The PDK used here is ASAP7 with modified .lib files: the timing, capacitance and power values were changed, while the .lef, .gds and wire RC files are unchanged. All results below are for the modified .lib, and differ from what the original PDK gives.

==> src/rtl/fifo_push_arbiter_if.sv <==
// Push-side bundle between N_REQ producers, the FIFO full flag and the push arbiter.
// The master side drives requests/data/full; the slave side (the arbiter) drives grant and push.
interface fifo_push_arbiter_if #(
  parameter int unsigned N_REQ = 4,
  parameter int unsigned DW    = 16
);
  localparam int unsigned IW = (N_REQ > 1) ? $clog2(N_REQ) : 1;

  logic [N_REQ-1:0]    req;
  logic [N_REQ-1:0]    last;
  logic [N_REQ*DW-1:0] data_in;
  logic                full;
  logic [N_REQ-1:0]    gnt;
  logic                push;
  logic [DW-1:0]       push_data;
  logic [IW-1:0]       owner;
  logic                busy;

  modport master (
    output req, last, data_in, full,
    input  gnt, push, push_data, owner, busy
  );

  modport slave (
    input  req, last, data_in, full,
    output gnt, push, push_data, owner, busy
  );
endinterface

==> src/rtl/fifo_push_arbiter.sv <==
// Round-robin arbiter sharing one FIFO push port among N_REQ producers.
// A winner keeps the port for a burst of at most MAX_BURST beats, then re-arbitrates.
module fifo_push_arbiter #(
  parameter int unsigned N_REQ     = 4,
  parameter int unsigned DW        = 16,
  parameter int unsigned MAX_BURST = 4
) (
  input  logic               clk,
  input  logic               rst,
  fifo_push_arbiter_if.slave bus
);
  localparam int unsigned IW = (N_REQ > 1) ? $clog2(N_REQ) : 1;
  localparam int unsigned CW = $clog2(MAX_BURST) + 1;

  typedef enum logic {
    S_IDLE  = 1'b0,
    S_BURST = 1'b1
  } state_t;

  state_t           r_state, w_state_nxt;
  logic [IW-1:0]    r_ptr, w_ptr_nxt;
  logic [IW-1:0]    r_owner, w_owner_nxt;
  logic [CW-1:0]    r_beat_cnt, w_beat_cnt_nxt;
  logic [IW-1:0]    w_winner;
  logic [IW-1:0]    w_idx;
  logic             w_found;
  logic             w_req_own;
  logic             w_last_own;
  logic             w_cap;
  logic             w_push;
  logic [N_REQ-1:0] w_gnt;
  logic [DW-1:0]    w_slice [N_REQ];

  // Rotating priority search: first requester strictly after r_ptr wins
  always_comb begin
    w_winner = '0;
    w_found  = 1'b0;
    w_idx    = '0;
    for (int unsigned k = 1; k <= N_REQ; k++) begin
      w_idx = IW'((32'(r_ptr) + k) % N_REQ);
      if (!w_found && bus.req[w_idx]) begin
        w_winner = w_idx;
        w_found  = 1'b1;
      end
    end
  end

  always_comb begin
    for (int unsigned i = 0; i < N_REQ; i++) begin
      w_slice[i] = bus.data_in[i*DW +: DW];
    end
  end

  assign w_req_own  = bus.req[r_owner];
  assign w_last_own = bus.last[r_owner];
  assign w_cap      = (r_beat_cnt == CW'(MAX_BURST - 1));

  // Next-state and grant/push decode
  always_comb begin
    w_state_nxt    = r_state;
    w_ptr_nxt      = r_ptr;
    w_owner_nxt    = r_owner;
    w_beat_cnt_nxt = r_beat_cnt;
    w_gnt          = '0;
    w_push         = 1'b0;
    case (r_state)
      S_IDLE: begin
        if (w_found && !bus.full) begin
          w_owner_nxt    = w_winner;
          w_beat_cnt_nxt = '0;
          w_state_nxt    = S_BURST;
        end
      end
      S_BURST: begin
        w_gnt[r_owner] = !bus.full;
        w_push         = !bus.full && w_req_own;
        // Withdrawal takes priority over a stall on full
        if (!w_req_own) begin
          w_state_nxt = S_IDLE;
          w_ptr_nxt   = r_owner;
        end else if (w_push) begin
          w_beat_cnt_nxt = r_beat_cnt + CW'(1);
          if (w_last_own || w_cap) begin
            w_state_nxt = S_IDLE;
            w_ptr_nxt   = r_owner;
          end
        end
      end
      default: w_state_nxt = S_IDLE;
    endcase
  end

  always_ff @(posedge clk) begin
    if (rst) begin
      r_state    <= S_IDLE;
      r_ptr      <= IW'(N_REQ - 1);
      r_owner    <= '0;
      r_beat_cnt <= '0;
    end else begin
      r_state    <= w_state_nxt;
      r_ptr      <= w_ptr_nxt;
      r_owner    <= w_owner_nxt;
      r_beat_cnt <= w_beat_cnt_nxt;
    end
  end

  assign bus.gnt       = w_gnt;
  assign bus.push      = w_push;
  assign bus.push_data = w_slice[r_owner];
  assign bus.owner     = r_owner;
  assign bus.busy      = (r_state == S_BURST);
endmodule
==> src/flat_wrapper.sv <==
// flat-port wrapper written by rule: the top's interface ports become plain ports
module fifo_push_arbiter_flat 
#(
  parameter int unsigned N_REQ     = 4,
  parameter int unsigned DW        = 16,
  parameter int unsigned MAX_BURST = 4
)
  (clk, rst, bus_req, bus_last, bus_data_in, bus_full, bus_gnt, bus_push, bus_push_data, bus_owner, bus_busy);
  fifo_push_arbiter_if #(.N_REQ(N_REQ), .DW(DW)) bus_i ();
  input  logic clk;
  input  logic rst;
  input wire logic [$bits(bus_i.req)-1:0] bus_req;
  input wire logic [$bits(bus_i.last)-1:0] bus_last;
  input wire logic [$bits(bus_i.data_in)-1:0] bus_data_in;
  input wire logic [$bits(bus_i.full)-1:0] bus_full;
  output wire logic [$bits(bus_i.gnt)-1:0] bus_gnt;
  output wire logic [$bits(bus_i.push)-1:0] bus_push;
  output wire logic [$bits(bus_i.push_data)-1:0] bus_push_data;
  output wire logic [$bits(bus_i.owner)-1:0] bus_owner;
  output wire logic [$bits(bus_i.busy)-1:0] bus_busy;
  assign bus_i.req = bus_req;
  assign bus_i.last = bus_last;
  assign bus_i.data_in = bus_data_in;
  assign bus_i.full = bus_full;
  assign bus_gnt = bus_i.gnt;
  assign bus_push = bus_i.push;
  assign bus_push_data = bus_i.push_data;
  assign bus_owner = bus_i.owner;
  assign bus_busy = bus_i.busy;
  fifo_push_arbiter #(.N_REQ(N_REQ), .DW(DW), .MAX_BURST(MAX_BURST)) u_core (.clk(clk), .rst(rst), .bus(bus_i));
endmodule
==> config.mk <==
export PLATFORM = asap7
export DESIGN_NAME = fifo_push_arbiter_flat
export DESIGN_NICKNAME = d
export VERILOG_FILES = /design/src/rtl/fifo_push_arbiter_if.sv /design/src/rtl/fifo_push_arbiter.sv /design/src/flat_wrapper.sv
export SDC_FILE = /design/constraint.sdc
export NUM_CORES = 1
export LEC_CHECK = 0
export ABC_AREA = 1
export BC_NLDM_LIB_FILES = /design/modified/asap7sc7p5t_AO_RVT_FF_nldm_211120.lib /design/modified/asap7sc7p5t_INVBUF_RVT_FF_nldm_220122.lib /design/modified/asap7sc7p5t_OA_RVT_FF_nldm_211120.lib /design/modified/asap7sc7p5t_SIMPLE_RVT_FF_nldm_211120.lib /design/modified/asap7sc7p5t_SEQ_RVT_FF_nldm_220123.lib
export BUFFER_PORTS_ARGS = -buffer_cell BUFx2_ASAP7_75t_R
export CAP_MARGIN = 15
export CELL_PAD_IN_SITES_DETAIL_PLACEMENT = 0
export CELL_PAD_IN_SITES_GLOBAL_PLACEMENT = 1
export CORE_UTILIZATION = 31
export CORNER = BC
export DETAILED_ROUTE_END_ITERATION = 8
export HOLD_SLACK_MARGIN = 3.0
export PLACE_DENSITY_LB_ADDON = 0.1
export SKIP_CTS_REPAIR_TIMING = 1
export SLEW_MARGIN = 20
export SYNTH_ARGS = -nofsm -noshare
export SYNTH_HDL_FRONTEND = slang
export SYNTH_SLANG_ARGS = --single-unit
==> constraint.sdc <==
# times in ps, capacitances in fF
create_clock -name clk -period 190 [get_ports clk]
set_input_delay 38 -clock clk [delete_from_list [all_inputs] [get_ports clk]]
set_output_delay 38 -clock clk [all_outputs]
set_load 2 [all_outputs]
==> asap7_excerpts/config.mk <==
# Excerpt of asap7/config.mk
# The design's config.mk overrides what is set with ?=.
export DONT_USE_CELLS          = *x1p*_ASAP7* *xp*_ASAP7*
export DONT_USE_CELLS          += SDF* ICG*
export MIN_ROUTING_LAYER       ?= M2
export MIN_CLK_ROUTING_LAYER   ?= M4
export MAX_ROUTING_LAYER       ?= M7
==> asap7_excerpts/tech.lef <==
# Excerpt of asap7/lef/asap7_tech_1x_201209.lef
LAYER M2
  TYPE ROUTING ;
  DIRECTION HORIZONTAL ;
  WIDTH 0.018 ;
  PITCH 0.045 0.036 ;
END M2
LAYER M3
  TYPE ROUTING ;
  DIRECTION VERTICAL ;
  PITCH 0.036 ;
  WIDTH 0.018 ;
END M3
LAYER M4
  TYPE ROUTING ;
  DIRECTION HORIZONTAL ;
  PITCH 0.048 ;
  WIDTH 0.024 ;
END M4
LAYER M5
  TYPE ROUTING ;
  DIRECTION VERTICAL ;
  PITCH 0.048 ;
  WIDTH 0.024 ;
END M5
LAYER M6
  TYPE ROUTING ;
  DIRECTION HORIZONTAL ;
  PITCH 0.064 ;
  WIDTH 0.032 ;
END M6
LAYER M7
  TYPE ROUTING ;
  DIRECTION VERTICAL ;
  PITCH 0.064 ;
  WIDTH 0.032 ;
  TYPE ROUTING ;
  DIRECTION VERTICAL ;
END M7
# Excerpt of asap7/lef/asap7sc7p5t_28_R_1x_220121a.lef
SITE asap7sc7p5t
  CLASS CORE ;
  SIZE 0.054 BY 0.270 ;
END asap7sc7p5t
==> asap7_excerpts/setRC.tcl <==
# Excerpt of asap7/setRC.tcl
# kohm/um and fF/um, for estimates until the routed wires are extracted.
set_layer_rc -layer M2 -resistance 4.62311E-02 -capacitance 1.84542E-01
set_layer_rc -layer M3 -resistance 3.63251E-02 -capacitance 1.53955E-01
set_layer_rc -layer M4 -resistance 2.03083E-02 -capacitance 1.89434E-01
set_layer_rc -layer M5 -resistance 1.93005E-02 -capacitance 1.71593E-01
set_layer_rc -layer M6 -resistance 1.18619E-02 -capacitance 1.76146E-01
set_layer_rc -layer M7 -resistance 1.25311E-02 -capacitance 1.47030E-01
set_wire_rc -signal -resistance 3.23151E-02 -capacitance 1.73323E-01
set_wire_rc -clock -resistance 5.13971E-02 -capacitance 1.44549E-01
==> asap7_excerpts/modified/cells.lib <==
/* modified .lib: these are not the original PDK's values */
/* Excerpt of the modified library that the flow read. It holds, for a selection of cell families,
   the type with the most instances after synthesis (run 1). It also covers part of the worst setup
   path after synthesis (run 1). Delay tables are given for some arcs of that path, cut to the rows
   and columns near its slews and loads. Where several tables fit an arc's edges, the slowest sets
   its delay; tables that set no delay on this path are left out. The other tables are samples, cut
   to their first index points. Units and nominal conditions, the same in each file, are given once.
   Other cells, attributes and tables are omitted. */
/* /design/modified/asap7sc7p5t_AO_RVT_FF_nldm_211120.lib (modified) */
library (asap7sc7p5t_AO_RVT_FF_nldm_211120) {
  delay_model : table_lookup;
  capacitive_load_unit (1,ff);
  leakage_power_unit : "1pW";
  time_unit : "1ps";
  voltage_unit : "1V";
  nom_voltage : 0.77;
  lu_table_template (delay_template_7x7_x1) {
    variable_1 : input_net_transition;
    variable_2 : total_output_net_capacitance;
  }
  power_lut_template (power_template_7x7_x1) {
    variable_1 : input_transition_time;
    variable_2 : total_output_net_capacitance;
  }
  cell (AO221x1_ASAP7_75t_R) {
    area : 0.1458;
    pin (Y) {
      direction : output;
      function : "(A1 * A2) + (B1 * B2) + (C)";
      timing () {
        related_pin : "A2";
        timing_sense : positive_unate;
        timing_type : combinational;
        when : "(A1 * B1 * !B2 * !C)";
        cell_fall (delay_template_7x7_x1) {
          index_1 ("10, 20");
          index_2 ("1.44, 2.88, 5.76");
          values ( \
            "19.521, 22.8869, 28.7351", \
            "20.9502, 24.3116, 30.1599" \
          );
        }
      }
    }
    pin (A1) {
      direction : input;
      capacitance : 0.51391;
    }
    pin (A2) {
      direction : input;
      capacitance : 0.480408;
    }
    pin (B1) {
      direction : input;
      capacitance : 0.559026;
    }
    pin (B2) {
      direction : input;
      capacitance : 0.526834;
    }
    pin (C) {
      direction : input;
      capacitance : 0.523724;
    }
  }
  cell (AO22x1_ASAP7_75t_R) {
    area : 0.13122;
    leakage_power () {
      value : 43.8453;
    }
    pin (Y) {
      direction : output;
      function : "(A1 * A2) + (B1 * B2)";
      internal_power () {
        related_pin : "B2";
        when : "(!A1 * !A2 * B1)";
        rise_power (power_template_7x7_x1) {
          index_1 ("5, 10, 20");
          index_2 ("0.72, 1.44, 2.88");
          values ( \
            "0.179355, 0.186689, 0.194645", \
            "0.173269, 0.180176, 0.188228", \
            "0.167878, 0.172497, 0.179045" \
          );
        }
      }
    }
    pin (A1) {
      direction : input;
      capacitance : 0.406819;
    }
    pin (A2) {
      direction : input;
      capacitance : 0.442071;
    }
    pin (B1) {
      direction : input;
      capacitance : 0.430696;
    }
    pin (B2) {
      direction : input;
      capacitance : 0.456806;
    }
  }
}
/* /design/modified/asap7sc7p5t_INVBUF_RVT_FF_nldm_220122.lib (modified) */
library (asap7sc7p5t_INVBUF_RVT_FF_nldm_211120) {
  lu_table_template (delay_template_7x7_x1) {
    variable_1 : input_net_transition;
    variable_2 : total_output_net_capacitance;
  }
  cell (BUFx2_ASAP7_75t_R) {
    area : 0.0729;
    pin (Y) {
      direction : output;
      function : "A";
      timing () {
        related_pin : "A";
        timing_sense : positive_unate;
        timing_type : combinational;
        cell_fall (delay_template_7x7_x1) {
          index_1 ("10, 20, 40");
          index_2 ("2.88, 5.76, 11.52");
          values ( \
            "16.3828, 19.9797, 26.5726", \
            "19.3604, 22.9599, 29.5127", \
            "24.0001, 27.7223, 34.3612" \
          );
        }
      }
    }
    pin (A) {
      direction : input;
      capacitance : 0.738614;
    }
  }
  cell (BUFx6f_ASAP7_75t_R) {
    area : 0.1458;
    leakage_power () {
      value : 302.679;
    }
    pin (Y) {
      direction : output;
      function : "A";
      timing () {
        related_pin : "A";
        timing_sense : positive_unate;
        timing_type : combinational;
        cell_rise (delay_template_7x7_x1) {
          index_1 ("10, 20");
          index_2 ("11.52, 23.04");
          values ( \
            "16.4894, 21.6128", \
            "18.9285, 24.0829" \
          );
        }
      }
    }
    pin (A) {
      direction : input;
      capacitance : 1.70644;
    }
  }
  cell (INVx1_ASAP7_75t_R) {
    area : 0.04374;
    leakage_power () {
      value : 33.2685;
    }
    pin (Y) {
      direction : output;
      function : "!A";
    }
    pin (A) {
      direction : input;
      capacitance : 0.834134;
    }
  }
  cell (INVx5_ASAP7_75t_R) {
    area : 0.10206;
    pin (Y) {
      direction : output;
      function : "!A";
      timing () {
        related_pin : "A";
        timing_sense : negative_unate;
        timing_type : combinational;
        cell_fall (delay_template_7x7_x1) {
          index_1 ("10, 20, 40");
          index_2 ("5.76, 11.52");
          values ( \
            "6.24603, 8.7861", \
            "7.93728, 11.2148", \
            "10.0727, 14.446" \
          );
        }
      }
    }
    pin (A) {
      direction : input;
      capacitance : 3.93867;
    }
  }
}
/* /design/modified/asap7sc7p5t_OA_RVT_FF_nldm_211120.lib (modified) */
library (asap7sc7p5t_OA_RVT_FF_nldm_211120) {
  lu_table_template (delay_template_7x7_x1) {
    variable_1 : input_net_transition;
    variable_2 : total_output_net_capacitance;
  }
  cell (OAI21x1_ASAP7_75t_R) {
    area : 0.11664;
    leakage_power () {
      value : 55.8605;
    }
    pin (Y) {
      direction : output;
      function : "(!A1 * !A2) + (!B)";
      timing () {
        related_pin : "A1";
        timing_sense : negative_unate;
        timing_type : combinational;
        cell_rise (delay_template_7x7_x1) {
          index_1 ("5, 10");
          index_2 ("0.72, 1.44, 2.88");
          values ( \
            "5.03191, 6.29643, 8.74302", \
            "6.02548, 7.27016, 9.72424" \
          );
        }
      }
    }
    pin (A1) {
      direction : input;
      capacitance : 1.38792;
    }
    pin (A2) {
      direction : input;
      capacitance : 1.20839;
    }
    pin (B) {
      direction : input;
      capacitance : 1.54436;
    }
  }
}
/* /design/modified/asap7sc7p5t_SIMPLE_RVT_FF_nldm_211120.lib (modified) */
library (asap7sc7p5t_SIMPLE_RVT_FF_nldm_250407) {
  lu_table_template (delay_template_7x7) {
    variable_1 : input_net_transition;
    variable_2 : total_output_net_capacitance;
  }
  power_lut_template (power_template_7x7) {
    variable_1 : input_transition_time;
    variable_2 : total_output_net_capacitance;
  }
  cell (AND2x2_ASAP7_75t_R) {
    area : 0.08748;
    cell_leakage_power : 116.979;
    leakage_power () {
      value : 116.979;
    }
    pin (Y) {
      direction : output;
      function : "(A * B)";
      timing () {
        related_pin : "A";
        timing_sense : positive_unate;
        timing_type : combinational;
        cell_rise (delay_template_7x7) {
          index_1 ("5, 10");
          index_2 ("1.44, 2.88, 5.76");
          values ( \
            "15.0996, 17.6851, 22.1451", \
            "16.1074, 18.6905, 23.1446" \
          );
        }
      }
    }
    pin (A) {
      direction : input;
      capacitance : 0.554216;
    }
    pin (B) {
      direction : input;
      capacitance : 0.565471;
    }
  }
  cell (NAND2x1_ASAP7_75t_R) {
    area : 0.08748;
    cell_leakage_power : 75.2135;
    leakage_power () {
      value : 75.2135;
    }
    pin (Y) {
      direction : output;
      function : "(!A) + (!B)";
      internal_power () {
        related_pin : "B";
        rise_power (power_template_7x7) {
          index_1 ("5, 10");
          index_2 ("0.72, 1.44");
          values ( \
            "0.196834, 0.215203", \
            "0.179524, 0.195461" \
          );
        }
      }
    }
    pin (A) {
      direction : input;
      capacitance : 1.0574;
    }
    pin (B) {
      direction : input;
      capacitance : 1.05894;
    }
  }
  cell (NAND2x2_ASAP7_75t_R) {
    area : 0.1458;
    pin (Y) {
      direction : output;
      function : "(!A) + (!B)";
      timing () {
        related_pin : "B";
        timing_sense : negative_unate;
        timing_type : combinational;
        cell_rise (delay_template_7x7) {
          index_1 ("5, 10, 20, 40");
          index_2 ("2.88, 5.76, 11.52");
          values ( \
            "5.48762, 8.08151, 13.1091", \
            "6.52724, 9.13348, 14.1946", \
            "8.42712, 11.3217, 16.3995", \
            "11.117, 14.9164, 20.8679" \
          );
        }
      }
    }
    pin (A) {
      direction : input;
      capacitance : 2.05711;
    }
    pin (B) {
      direction : input;
      capacitance : 2.17732;
    }
  }
  cell (NOR2x1_ASAP7_75t_R) {
    area : 0.08748;
    cell_leakage_power : 33.4872;
    leakage_power () {
      value : 33.4872;
    }
    pin (Y) {
      direction : output;
      function : "(!A * !B)";
      timing () {
        related_pin : "A";
        timing_sense : negative_unate;
        timing_type : combinational;
        cell_rise (delay_template_7x7) {
          index_1 ("5, 10, 20");
          index_2 ("0.72, 1.44");
          values ( \
            "4.46188, 5.70414", \
            "5.26333, 6.54524", \
            "6.29585, 7.82425" \
          );
        }
      }
    }
    pin (A) {
      direction : input;
      capacitance : 1.42717;
    }
    pin (B) {
      direction : input;
      capacitance : 1.44649;
    }
  }
  cell (XNOR2x1_ASAP7_75t_R) {
    area : 0.17496;
    cell_leakage_power : 100.277;
    leakage_power () {
      value : 100.277;
    }
    pin (Y) {
      direction : output;
      function : "(A * B) + (!A * !B)";
      timing () {
        related_pin : "A";
        timing_sense : non_unate;
        timing_type : combinational;
        cell_rise (delay_template_7x7) {
          index_1 ("5, 10");
          index_2 ("0.72, 1.44, 2.88");
          values ( \
            "5.11525, 6.48205, 9.10855", \
            "6.19727, 7.53832, 10.1627" \
          );
        }
      }
    }
    pin (A) {
      direction : input;
      capacitance : 1.84934;
    }
    pin (B) {
      direction : input;
      capacitance : 1.86916;
    }
  }
}
/* /design/modified/asap7sc7p5t_SEQ_RVT_FF_nldm_220123.lib (modified) */
library (asap7sc7p5t_SEQ_RVT_FF_nldm_220123) {
  lu_table_template (delay_template_7x7) {
    variable_1 : input_net_transition;
    variable_2 : total_output_net_capacitance;
  }
  power_lut_template (passive_power_template_7x1) {
    variable_1 : input_transition_time;
  }
  cell (DFFHQNx1_ASAP7_75t_R) {
    area : 0.2916;
    leakage_power () {
      value : 116.037;
    }
    pin (QN) {
      direction : output;
      function : "IQN";
      timing () {
        related_pin : "CLK";
        timing_sense : non_unate;
        timing_type : rising_edge;
        cell_rise (delay_template_7x7) {
          index_1 ("5, 10, 20");
          index_2 ("0.72, 1.44, 2.88, 5.76");
          values ( \
            "33.7549, 37.0862, 42.5329, 51.6495", \
            "35.3278, 38.6193, 44.0722, 53.2093", \
            "37.8917, 41.225, 46.6707, 55.7888" \
          );
        }
      }
    }
    pin (CLK) {
      direction : input;
      capacitance : 0.615972;
      internal_power () {
        when : "(!D * !QN)";
        fall_power (passive_power_template_7x1) {
          index_1 ("5, 10");
          values ( \
            "0.854027, 0.847134" \
          );
        }
      }
    }
    pin (D) {
      direction : input;
      capacitance : 0.733193;
    }
    ff (IQN,IQNN) {
      clocked_on : "CLK";
      next_state : "!D";
    }
  }
}
Results with the modified .lib:
## Yosys cells after proc, flatten, opt, wreduce, memory -nomap -nowiden

Cells that the tools add are included.

- Add/sub/neg operators: 5
- $mul: 0
- Divide/modulo/power cells: 0
- Order comparisons: 7
- Equal/unequal tests: 6
- Shift-type cells: 0
- Mux-type cells: 39
- Bitwise operators: 3
- Reduce and logical (&&, ||, !) cells: 14

Operators with widths:

| kind | number |
|---|---|
| $bmux W16 S2 | 1 |
| $mux W16 | 2 |
| $mux W1 | 16 |
| $lt A2 B3 Y1 const B | 5 |
| $mux W2 | 7 |
| $bmux W1 S2 | 6 |
| $mux W3 | 3 |
| $ne A2 B2 Y1 const B | 4 |
| $logic_and A1 B1 Y1 | 6 |
| $pmux W3 S2 | 1 |
| $reduce_and A3 Y1 | 2 |
| $add A2 B1 Y2 const B | 2 |
| $add A2 B2 Y2 const B | 2 |
| $and A4 B4 Y4 | 1 |
| $logic_not A1 Y1 | 4 |
| $mux W4 | 1 |
| $add A3 B1 Y3 const B | 1 |
| $eq A3 B2 Y1 const B | 1 |
| $ge A3 B3 Y1 const B | 1 |
| $not A2 Y3 | 1 |
| $demux W1 S2 | 1 |
| $ge A2 B1 Y1 const B | 1 |
| $ne A2 B1 Y1 const B | 1 |
| $pmux W1 S2 | 1 |
| other kinds (3) | 3 |

- Flip-flop bits (word level): 8
- Bits in latches: 0
- Memory bits (writable): 0
- Bits in read-only memories: 0
- Input port bits: 75
- Output and inout port bits: 24
- Logic and storage cells: 78
- Memories kept: 0

## Longest topological paths before layout

Gate-level depths: netlist (run 1).

- Word-level depth: 16
- Mapped depth: 10
- Mapped depth without buffers: 9

## Worst setup path before layout (run 1)

OpenSTA, ideal clock, no wires.

- Path kind: reg2out
- Start: register u_core.r_owner[0], in the netlist u_core.bus.owner[0]
- End: output port bus_push_data[0]
- Data arrival time: 122.8 ps
- Required time: 152.0 ps
- Path slack: 29.2 ps
- Stages on the path, launching flop included: 7
- Path buffers: 2
- Cell sequence: DFFHQNx1 BUFx6f INVx5 NAND2x2 INVx2 BUFx2 AO221x1

- Cells in the longest elaborated chain, start to end: 4

RTL lines:

| element | RTL line | RTL |
|---|---|---|
| start, declared | fifo_push_arbiter.sv:22 | `logic [IW-1:0] r_owner, w_owner_nxt;` |
| start signal, assigned | fifo_push_arbiter.sv:102 | `r_owner <= w_owner_nxt;` |
| $not A2 Y3 (implied by the code) | fifo_push_arbiter.sv:109 | `assign bus.push_data = w_slice[r_owner];` |
| $bmux W16 S2 | fifo_push_arbiter.sv:109 |  |
| $mux W16 (implied by the code) (2 in series) | fifo_push_arbiter.sv:109 |  |
| end, declared | flat_wrapper.sv:18 | `output wire logic [$bits(bus_i.push_data)-1:0] bus_push_data;` |

No other way between the ends. The select of a mux whose other input is x is not followed.

## Worst setup path after layout (run 1)

- Start: register u_core.r_owner[0], in the netlist u_core.bus.owner[0]
- End: output port bus_push_data[12]

Same word-level chain as after synthesis.

## Cells and area after synthesis (run 1), for the excerpt's cell types

Instances and area:

| library cell | number | area (sq um) |
|---|---|---|
| NAND2x1 | 20 | 1.750 |
| INVx1 | 20 | 0.875 |
| AO22x1 | 16 | 2.100 |
| NOR2x1 | 16 | 1.400 |
| AO221x1 | 15 | 2.187 |
| OAI21x1 | 12 | 1.400 |
| NAND2x2 | 9 | 1.312 |
| DFFHQNx1 | 8 | 2.333 |
| BUFx6f | 3 | 0.437 |
| BUFx2 | 3 | 0.219 |
| XNOR2x1 | 1 | 0.175 |
| INVx5 | 1 | 0.102 |
| AND2x2 | 1 | 0.087 |
| other types (11) | 34 | 3.922 |
| total | 159 | 18.298 |

## Worst setup path after synthesis (run 1), arc by arc

OpenSTA, ideal clock, no wires.

- Path kind: reg2out
- Launch clock arrival: 0.0 ps

Arcs:

| library cell | arc | edge in and out | input slew (ps) | fanout | output load (fF) | arc delay (ps) |
|---|---|---|---|---|---|---|
| DFFHQNx1 | CLK->QN | rise->rise | 0.0 | 1 | 1.71 | 36.6 |
| BUFx6f | A->Y | rise->rise | 19.0 | 6 | 12.06 | 18.9 |
| INVx5 | A->Y | rise->fall | 14.9 | 4 | 8.30 | 8.4 |
| NAND2x2 | B->Y | fall->rise | 10.5 | 5 | 6.25 | 9.7 |
| INVx2 | A->Y | rise->fall | 16.0 | 7 | 3.62 | 8.8 |
| BUFx2 | A->Y | fall->fall | 11.0 | 10 | 4.80 | 19.1 |
| AO221x1 | A2->Y | fall->fall | 14.3 | 1 | 2.00 | 21.4 |

- Data arrival time: 122.8 ps
- Required time: 152.0 ps
- Path slack: 29.2 ps

Results with the modified .lib:
==> results by group, run 1 <==
Critical path
  • Critical Path Fanout Max: 6
  • Largest delay contributor family on the critical path: buffers and inverters
  • Crit path buffers/inverters: 3
  • CP endpoint kind: output port
  • Cell chain of the critical path: BUFx6f, INVx5, NOR2x1, AO22x1, AO221x1, BUFx2
  • R2R Path Start: u_core.bus.owner[1]
  • Critical Setup Path Class: register to output port
  • CP peak stage delay: 39 ps
  • Crit path launch type: register
  • CP Launch Point: u_core.bus.owner[0]
  • Arrival @ worst endpoint: 156 ps
  • CP required: 152 ps
  • Slowest library cell on the worst path: DFFHQNx1

Synth
  • Primary FF master, synth: DFFHQNx1
  • Top cells by count, synth: 20 x INVx1, 20 x NAND2x1, 16 x AO22x1, 16 x NOR2x1, 15 x AO221x1
  • Mapped Avg Cell Area: 0.115 µm²
  • Seq/Total Area, Yosys: 0.127
  • Area contributors post-synth: DFFHQNx1 13%, AO221x1 12%, AO22x1 11%
  • Adder-cell share of the synthesized area: 0
  • Netlist cell types: 24
  • Seq cells post-synth: 8
  • Main combinational cell family by area after synthesis: compound AO/OA/AOI/OAI gates
  • Synth async-reset ratio: 0
  • Mapped Area: 18.3 µm²
  • Synth top area share: 0.127
  • Simple-gate portion of the synthesized area: 0.308
  • Post-synthesis compound-gate area fraction: 0.433
  • Yosys warns: 1
  • Post-Syn Nets: 234
  • Post-synthesis xor/xnor area fraction: 0.0183
  • Syn Inst Count: 159
  • Largest area contributor in the netlist: DFFHQNx1

Timing
  • Skew final: 1.27 ps
  • Hold Vio Cnt, Final: 0
  • Max-slew violation count: 0
  • Final period util: 1.02
  • Fmax: 5.14 GHz
  • Worst Tran Pin Value: 43.0 ps
  • RSZ-0062 raised after global routing: yes
  • Slew HR: 0.866
  • Worst setup margin: -4.41 ps
  • Final min period: 194 ps
  • Final setup fails: 17

Detailed routing
  • DRC viols: 0
  • Via density: 5.76
  • DRT iter0 DRCs: 52
  • Drt pass-1 iters: 4
  • Vias: 1866
  • DRT antenna net count: 0
  • Final WL: 544 µm
  • Avg WL per Cell: 1.68 µm

Pwr
  • Leakage Power: 15.4 nW
  • Peak supply drop: 3220 µV
  • Power Density: 16700 nW/µm²

Worst hold path
  • Hold path start: rst
  • Min-Delay Path Class: input pin to register

Floorplanning
  • Ports: 99
  • Die Width: 9.68 µm
  • Die Height: 9.68 µm
  • Initial Util: 0.318
  • Core Region: 57.6 µm²
  • Full die area: 93.7 µm²
  • Row count: 28

Placement
  • # port buffers: 98
  • Placed insts: 310
  • Dpl ws: 20.8 ps
  • Routability congestion estimate: 0.525
  • HPWL after DPL: 452 µm

GRT
  • Largest net degree at the start of global routing: 20
  • First-pass GRT wire length: 792 µm
  • Total global routing overflow: 0
  • M2 Use GR: 0.154
  • Vias in the first global route: 1782
  • M4 GRT Util: 0.0234
  • Gr usage total: 0.0670
  • Gr busiest metal: M2
  • M3 usage: 0.117

Layout
  • Fin nets: 345
  • Fill count: 345
  • ANT cells: 0
  • Area Overhead vs Synth: 54.2%
  • Finished Layout Cells: 324
  • Fraction of layout cells with a size suffix above 1: 0.526

Clocking
  • TritonCTS clock tree: done
  • Clk Latency, worst-skew pair: 27 ps
  • Reg clk slew, reported paths: 12 ps
  • Total CTS buffers: 3
  • Clock buffer depth: 2
  • Sink Count: 8
  • H-tree Lvls: 1
  • Clk root buf: BUFx2

Status
  • Failing checks: setup timing
  • Run status: finished with violations

Flow run
  • Max Cap Violations: 0
==> cell type report <==
| cell class | instances | area (µm²) | area share |
|---|---|---|---|
| sequential | 8 | 2.33 | 0.0827 |
| timing repair inverter | 2 | 0.131 | 0.00465 |
| inverter | 26 | 1.37 | 0.0486 |
| tap | 56 | 1.63 | 0.0579 |
| clock buffer | 3 | 0.219 | 0.00775 |
| timing repair buffer | 110 | 8.47 | 0.300 |
| multi-input combinational | 119 | 14.1 | 0.498 |
==> cell usage in the layout, fill, tap and decap left out, types with 2 or more instances in the layout <==
master / netlist / final
AO21x1: 5 / 5
AO221x1: 15 / 15
AO22x1: 16 / 15
AOI21x1: 8 / 8
BUFx2: 3 / 96
BUFx3: 1 / 13
BUFx6f: 3 / 3
DFFHQNx1: 8 / 8
INVx1: 20 / 20
INVx2: 3 / 3
INVx4: 2 / 2
INVx5: 1 / 2
NAND2x1: 20 / 19
NAND2x2: 9 / 10
NAND3x1: 5 / 5
NOR2x1: 16 / 17
NOR2x2: 2 / 2
OA21x2: 4 / 4
OAI21x1: 12 / 12
OAI22x1: 2 / 2
==> per-stage QoR <==
stage | setup TNS [ps] | utilization | hold slack [ps] | instance area (µm²) | power [mW]
2_1_floorplan | 0 | - | 32.0 | 18.3 | 0.315
3_3_place_gp | 0 | 0.465 | 48.5 | 26.7 | 0.398
3_5_place_dp | 0 | 0.465 | 48.5 | 26.7 | 0.397
4_1_cts | -143 | 0.468 | 22.1 | 27.0 | 0.441
5_1_grt | -156 | 0.490 | 21.8 | 28.2 | 0.489
6_report | -56.4 | 0.490 | 22.5 | 28.2 | 0.471
==> sequential cells by signal, summed over array words and instances (netlist names) <==
| register | cells |
|---|---|
| u_core.bus.busy | 1 |
| u_core.r_beat_cnt | 3 |
| u_core.bus.owner | 2 |
| u_core.r_ptr | 2 |
==> layer usage <==
| layer | share of wire | wire length, µm |
|---|---|---|
| M6 | 0 | 0 |
| M5 | 0.059 | 32 |
| M7 | 0 | 0 |
| M2 | 0.40 | 219 |
| M3 | 0.38 | 207 |
| M4 | 0.15 | 84 |
==> cells by family (layout without fill, tap and decap cells) <==
family | Yosys count | count (layout)
flops | 8 | 8
compound gates | 63 | 63
xor+xnor | 2 | 2
buf+inv | 33 | 141
simple gates | 53 | 54
==> report_power, final <==
| group | total (mW) | internal [mW] | switching, mW |
|---|---|---|---|
| Combinational | 0.336 | 0.157 | 0.179 |
| Sequential | 0.0905 | 0.0844 | 0.00609 |
| Clock | 0.0450 | 0.0206 | 0.0244 |
| Total | 0.471 | 0.262 | 0.210 |
==> final timing paths <==
path | slack [ps] | cells after the start | to
setup / recovery | -4 | 6 | bus_push_data[12]
hold reg to reg | 49 | 2 | u_core.r_beat_cnt[2]
setup reg to reg | 36 | 10 | u_core.r_beat_cnt[2]
hold / removal | 23 | 2 | u_core.r_beat_cnt[1]
(Power assumes the default switching activity.)
==> run 2: changes to the inputs <==
Settings changed: RECOVER_POWER from default to 100.
Results with the modified .lib:
==> run 2 against run 1 <==
  * The flow still finishes with violations (setup timing)
  * Setup slack is essentially flat
  * Combinational power is essentially flat
  * Wire length is the same
  * Critical endpoint unchanged
==> results by group, run 2 (synthesis results as in run 1) <==
Timing
  • Fmax: 5.14 GHz (about the same)
  • Hold Vio Cnt, Final: 0 (unchanged)
  • Worst Tran Pin Value: 47.8 ps (was 43.0 ps)
  • Worst setup margin: -4.39 ps (was -4.41 ps)
  • Total negative slack: -56.0 ps (was -56.4 ps)
  • Slew HR: 0.851 (was 0.866)
  • RSZ-0062 raised after global routing: yes (unchanged)
  • Hold_ws: 22.4 ps (was 22.5 ps)
  • Final min period: 194 ps (about the same)
  • Final period util: 1.02 (about the same)
  • Skew final: 1.26 ps (was 1.27 ps)
  • Max-slew violation count: 0 (unchanged)
  • Final setup fails: 17 (unchanged)

Clocking
  • Total CTS buffers: 3 (unchanged)
  • Clock buffer depth: 2 (unchanged)
  • Clk Latency, worst-skew pair: 27 ps (about the same)
  • TritonCTS clock tree: done (unchanged)
  • H-tree Lvls: 1 (unchanged)
  • Clk root buf: BUFx2 (unchanged)
  • Sink Count: 8 (unchanged)
  • Reg clk slew, reported paths: 11 ps (was 12 ps)

Critical path
  • Arrival @ worst endpoint: 156 ps (about the same)
  • Cell chain of the critical path: BUFx6f, INVx5, NOR2x1, AO22x1, AO221x1, BUFx2 (unchanged)
  • Slowest library cell on the worst path: DFFHQNx1 (unchanged)
  • Largest delay contributor family on the critical path: buffers and inverters (unchanged)
  • Crit path to: bus_push_data[12] (unchanged)
  • Crit path buffers/inverters: 3 (unchanged)
  • Crit path launch type: register (unchanged)
  • R2R Path Start: u_core.r_ptr[0] (was u_core.bus.owner[1])
  • Critical Path Fanout Max: 6 (unchanged)
  • Reg2reg setup slack: 31 ps (was 36 ps)
  • Worst Reg-to-Reg Cells: 9 (was 10)
  • Critical Setup Path Class: register to output port (unchanged)
  • CP Launch Point: u_core.bus.owner[0] (unchanged)
  • CP required: 152 ps (about the same)
  • Critical path depth: 6 (unchanged)
  • CP peak stage delay: 39 ps (about the same)
  • R2r endpoint: u_core.r_beat_cnt[2] (unchanged)
  • CP endpoint kind: output port (unchanged)

Layout
  • Most frequent cells in the layout: 97 x BUFx2, 20 x INVx1, 20 x NAND2x1 (was 96 x BUFx2, 20 x INVx1, 19 x NAND2x1)
  • ANT cells: 0 (unchanged)
  • Finished Layout Cells: 324 (unchanged)
  • Fill count: 346 (was 345)
  • Area Overhead vs Synth: 53.8% (was 54.2%)
  • Most common cell after layout, fill and taps aside: BUFx2 (unchanged)
  • Multi-input logic area: 14.0 µm² (was 14.1 µm²)
  • Fraction of layout cells with a size suffix above 1: 0.522 (was 0.526)
  • Largest Register: u_core.r_beat_cnt (unchanged)
  • Fin nets: 345 (unchanged)
  • Register area: 2.33 µm² (unchanged)
  • Largest register FFs: 3 (unchanged)

Detailed routing
  • WL M3: 206 µm (was 207 µm)
  • Final WL: 544 µm (unchanged)
  • M4 wire len: 85 µm (was 84 µm)
  • Via density: 5.76 (about the same)
  • DRT antenna net count: 0 (unchanged)
  • DRC viols: 0 (unchanged)
  • Avg WL per Cell: 1.68 µm (unchanged)
  • Vias: 1865 (was 1866)
  • Drt pass-1 iters: 4 (unchanged)
  • DRT iter0 DRCs: 48 (was 52)
  • WL M2: 219 µm (unchanged)

Placement
  • Placed insts: 310 (unchanged)
  • Dpl ws: 20.8 ps (unchanged)
  • HPWL after DPL: 452 µm (unchanged)
  • # port buffers: 98 (unchanged)
  • Routability congestion estimate: 0.525 (unchanged)

GRT
  • Total global routing overflow: 0 (unchanged)
  • Largest net degree at the start of global routing: 20 (unchanged)
  • Vias in the first global route: 1782 (unchanged)
  • First-pass GRT wire length: 792 µm (unchanged)
  • Gr usage total: 0.0670 (unchanged)

Pwr
  • Power Density: 16700 nW/µm² (about the same)
  • Peak supply drop: 3210 µV (was 3220 µV)
  • Leakage Power: 15.3 nW (was 15.4 nW)
  • Total power: 470 µW (was 471 µW)

Floorplanning
  • Core Region: 57.6 µm² (unchanged)
  • Ports: 99 (unchanged)
  • Initial Util: 0.318 (unchanged)
  • Full die area: 93.7 µm² (unchanged)
  • Die Width: 9.68 µm (unchanged)
  • Row count: 28 (unchanged)
  • Die Height: 9.68 µm (unchanged)

Worst hold path
  • Min-Delay Path Class: input pin to register (unchanged)
  • Hold Path Cell Cnt: 2 (unchanged)

Status
  • Failing checks: setup timing (unchanged)
  • Run status: finished with violations (unchanged)

Flow run
  • Max Cap Violations: 0 (unchanged)
-- run 2: cell types whose count changed in the layout (fill, tap and decap cells not counted) --
cell	delta
BUFx3	-1
NAND2x2	-1
NAND2x1	+1
BUFx2	+1
-- run 2: per-layer routing --
layer / vias up / part of all wire / track usage
M5: 0 / 0.059 / 0.0343
M6: 0 / 0 / 0
M2: 916 / 0.40 / 0.154
M7: - / 0 / 0
M3: 129 / 0.38 / 0.117
M1: 779 / - / -
M4: 41 / 0.16 / 0.0234
-- run 2: per-stage QoR --
step                      utilization  cell area [µm²]
after floorplan                     -             18.3
after global placement          0.465             26.7
after detailed placement        0.465             26.7
after CTS                       0.468             27.0
after global routing            0.489             28.1
final                           0.489             28.1
-- run 2: cell type report --
class | instances | share of cell area
timing repair buffer | 110 | 0.301
clock buffer | 3 | 0.00777
multi-input combinational | 119 | 0.497
tap | 56 | 0.0580
timing repair inverter | 2 | 0.00466
sequential | 8 | 0.0829
inverter | 26 | 0.0487
-- run 2: report_power, final --
group	total (mW)	switching [mW]	leakage (nW)	internal (mW)
clock network	0.0450	0.0244	0.151	0.0206
logic	0.335	0.179	14.2	0.156
registers	0.0904	0.00604	0.954	0.0844
total	0.470	0.209	15.3	0.261
-- run 2: worst min-delay path by stage --
stage	startpoint	endpoint	slack [ps]
final	rst	u_core.r_beat_cnt[1]	22
after global routing	rst	u_core.r_beat_cnt[1]	22
after CTS	rst	u_core.r_beat_cnt[1]	22
after detailed placement	u_core.r_beat_cnt[2]	u_core.r_beat_cnt[2]	49
after global placement	u_core.r_beat_cnt[2]	u_core.r_beat_cnt[2]	49
after floorplan	rst	u_core.r_beat_cnt[1]	32
==> run 3: changes to the inputs <==
Settings changed: CORE_UTILIZATION 31 to 33.
Clock period 190 ps to 230 ps, I/O delays scaled along.
Results with the modified .lib:
==> run 3 against run 2 <==
  * The flow now finishes without violations
  * Global-route usage up 0.50 points
  * Count of clock-buffer cells in the layout unchanged
  * Combinational power decreased by 29%
  * Register-to-register slack improved by 25 ps
  * First-iteration DRC count down 54%
  * Sequential power is 9.2% lower
==> results by group, run 3 (synthesis results as in run 1) <==
Detailed routing
  • M4 wire len: 42 µm (was 85 µm)
  • WL M2: 197 µm (was 219 µm)
  • DRC viols: 0 (unchanged)
  • Via density: 5.93 (was 5.76)
  • Avg WL per Cell: 1.74 µm (was 1.68 µm)
  • DRT iter0 DRCs: 22 (was 48)
  • Vias: 1827 (was 1865)
  • Drt pass-1 iters: 4 (unchanged)
  • Final WL: 535 µm (was 544 µm)
  • DRT antenna net count: 0 (unchanged)
  • WL M3: 229 µm (was 206 µm)

Timing
  • Fmax: 4.51 GHz
  • Slew HR: 0.701 (was 0.851)
  • Worst Tran Pin Value: 95.8 ps (was 47.8 ps)
  • Total negative slack: 0 ps (was -56.0 ps)
  • Final setup fails: 0 (was 17)
  • Hold Vio Cnt, Final: 0 (unchanged)
  • Skew final: 1.27 ps (was 1.26 ps)
  • Final period util: 0.964
  • Max-slew violation count: 0 (unchanged)
  • Final min period: 222 ps
  • RSZ-0062 raised after global routing: no (was yes)

Critical path
  • Crit path launch type: register (unchanged)
  • Arrival @ worst endpoint: 176 ps (was 156 ps)
  • Critical Path Fanout Max: 17 (was 6)
  • CP endpoint kind: output port (unchanged)
  • R2r endpoint: u_core.r_beat_cnt[2] (unchanged)
  • Critical Setup Path Class: register to output port (unchanged)
  • R2R Path Start: u_core.r_ptr[0] (unchanged)
  • CP required: 184 ps (was 152 ps)
  • Reg2reg setup slack: 56 ps (was 31 ps)
  • Worst Reg-to-Reg Cells: 8 (was 9)

Clocking
  • Clk root buf: BUFx2 (unchanged)
  • Reg clk slew, reported paths: 12 ps (was 11 ps)
  • Clock buffer depth: 2 (unchanged)
  • Clk Latency, worst-skew pair: 28 ps (was 27 ps)
  • H-tree Lvls: 1 (unchanged)
  • TritonCTS clock tree: done (unchanged)
  • Sink Count: 8 (unchanged)
  • Total CTS buffers: 3 (unchanged)

GRT
  • Largest net degree at the start of global routing: 20 (unchanged)
  • Total global routing overflow: 0 (unchanged)
  • Gr usage total: 0.0720 (was 0.0670)
  • Vias in the first global route: 1812 (was 1782)
  • First-pass GRT wire length: 824 µm (was 792 µm)

Worst hold path
  • Hold Crit Endpoint: u_core.r_beat_cnt[1] (unchanged)
  • Hold path start: rst (unchanged)
  • Hold Path Cell Cnt: 2 (unchanged)
  • Min-Delay Path Class: input pin to register (unchanged)

Placement
  • HPWL after DPL: 464 µm (was 452 µm)
  • Placed insts: 305 (was 310)
  • Routability congestion estimate: 0.553 (was 0.525)
  • # port buffers: 98 (unchanged)
  • DP Area: 26.4 µm² (was 26.7 µm²)

Layout
  • Largest register FFs: 3 (unchanged)
  • Fraction of layout cells with a size suffix above 1: 0.496 (was 0.522)
  • ANT cells: 0 (unchanged)
  • Register area: 2.35 µm² (was 2.33 µm²)
  • Area Overhead vs Synth: 45.0% (was 53.8%)
  • Most common cell after layout, fill and taps aside: BUFx2 (unchanged)
  • Design area: 26.5 µm² (was 28.1 µm²)
  • Most frequent cells in the layout: 101 x BUFx2, 21 x NAND2x1, 20 x INVx1 (was 97 x BUFx2, 20 x INVx1, 20 x NAND2x1)
  • Fin nets: 331 (was 345)
  • Multi-input logic area: 13.8 µm² (was 14.0 µm²)
  • Finished Layout Cells: 308 (was 324)
  • Fill count: 352 (was 346)
  • Largest Register: u_core.r_beat_cnt (unchanged)

Floorplanning
  • Die Height: 9.45 µm (was 9.68 µm)
  • Ports: 99 (unchanged)
  • Initial Util: 0.339 (was 0.318)
  • Row count: 27 (was 28)
  • Full die area: 89.2 µm² (was 93.7 µm²)
  • Die Width: 9.45 µm (was 9.68 µm)
  • Core Region: 53.9 µm² (was 57.6 µm²)

Pwr
  • Total power: 359 µW (was 470 µW)
  • Leakage Power: 13.3 nW (was 15.3 nW)
  • Combinational share of power: 0.665 (was 0.712)
  • Sw Share: 0.456 (was 0.445)
  • Clock share of power: 0.107 (was 0.096)
  • Peak supply drop: 1870 µV (was 3210 µV)
  • Internal: 195 µW (was 261 µW)
  • Total net switching power: 164 µW (was 209 µW)
  • Power Density: 13500 nW/µm² (was 16700 nW/µm²)
  • Flop pwr share: 0.229 (was 0.192)

Status
  • Run status: finished, final reports clean (was finished with violations)

Flow run
  • Max Cap Violations: 0 (unchanged)
-- run 3: metrics by stage --
step / setup slack, ps / hold slack (ps) / utilization
2_1_floorplan: 61.2 / 40.0 / -
3_3_place_gp: 29.4 / 48.2 / 0.489
3_5_place_dp: 27.3 / 48.2 / 0.489
4_1_cts: -3.66 / 29.4 / 0.493
5_1_grt: 2.27 / 29.5 / 0.492
6_report: 8.29 / 28.6 / 0.492
-- run 3: worst max-delay path, cell delays in order (launching register included) --
cell	delay, ps
DFFHQNx2	63
NAND2x2	16
INVx4	12
NAND2x2	8
OAI21x1	6
OAI21x1	15
INVx1	8
BUFx2	15
-- run 3: final cells by class --
class / count / area share
multi-input combinational: 118 / 0.521
timing repair buffer: 99 / 0.273
inverter: 26 / 0.0500
sequential: 8 / 0.0885
tap: 54 / 0.0593
clock buffer: 3 / 0.00824
-- run 3: power by group through the flow --
stage / combinational [mW] / sequential [mW] / clock, mW
finish: 0.239 / 0.0821 / 0.0384
global route: 0.249 / 0.0827 / 0.0402
CTS: 0.242 / 0.0819 / 0.0384
detailed placement: 0.241 / 0.0839 / 0
global placement: 0.241 / 0.0837 / 0
floorplan: 0.184 / 0.0769 / 0
-- run 3: worst max path at each step --
stage / start / to / slack (ps) / depth (start not counted)
2_1_floorplan: u_core.bus.owner[0] / bus_push_data[0] / 61 / 6
3_5_place_dp: u_core.bus.owner[0] / bus_push / 27 / 6
3_3_place_gp: u_core.bus.owner[0] / bus_push / 29 / 6
4_1_cts: u_core.bus.owner[0] / bus_push / -4 / 6
5_1_grt: u_core.bus.owner[0] / bus_push / 2 / 7
6_report: u_core.bus.owner[0] / bus_push / 8 / 7
-- run 3: routing by layer --
layer	vias up	share of wire	track usage
M1	751	-	-
M2	870	0.37	0.147
M3	136	0.43	0.137
M4	70	0.079	0.0180
M5	0	0.12	0.0507
M6	0	0	0
M7	-	0	0
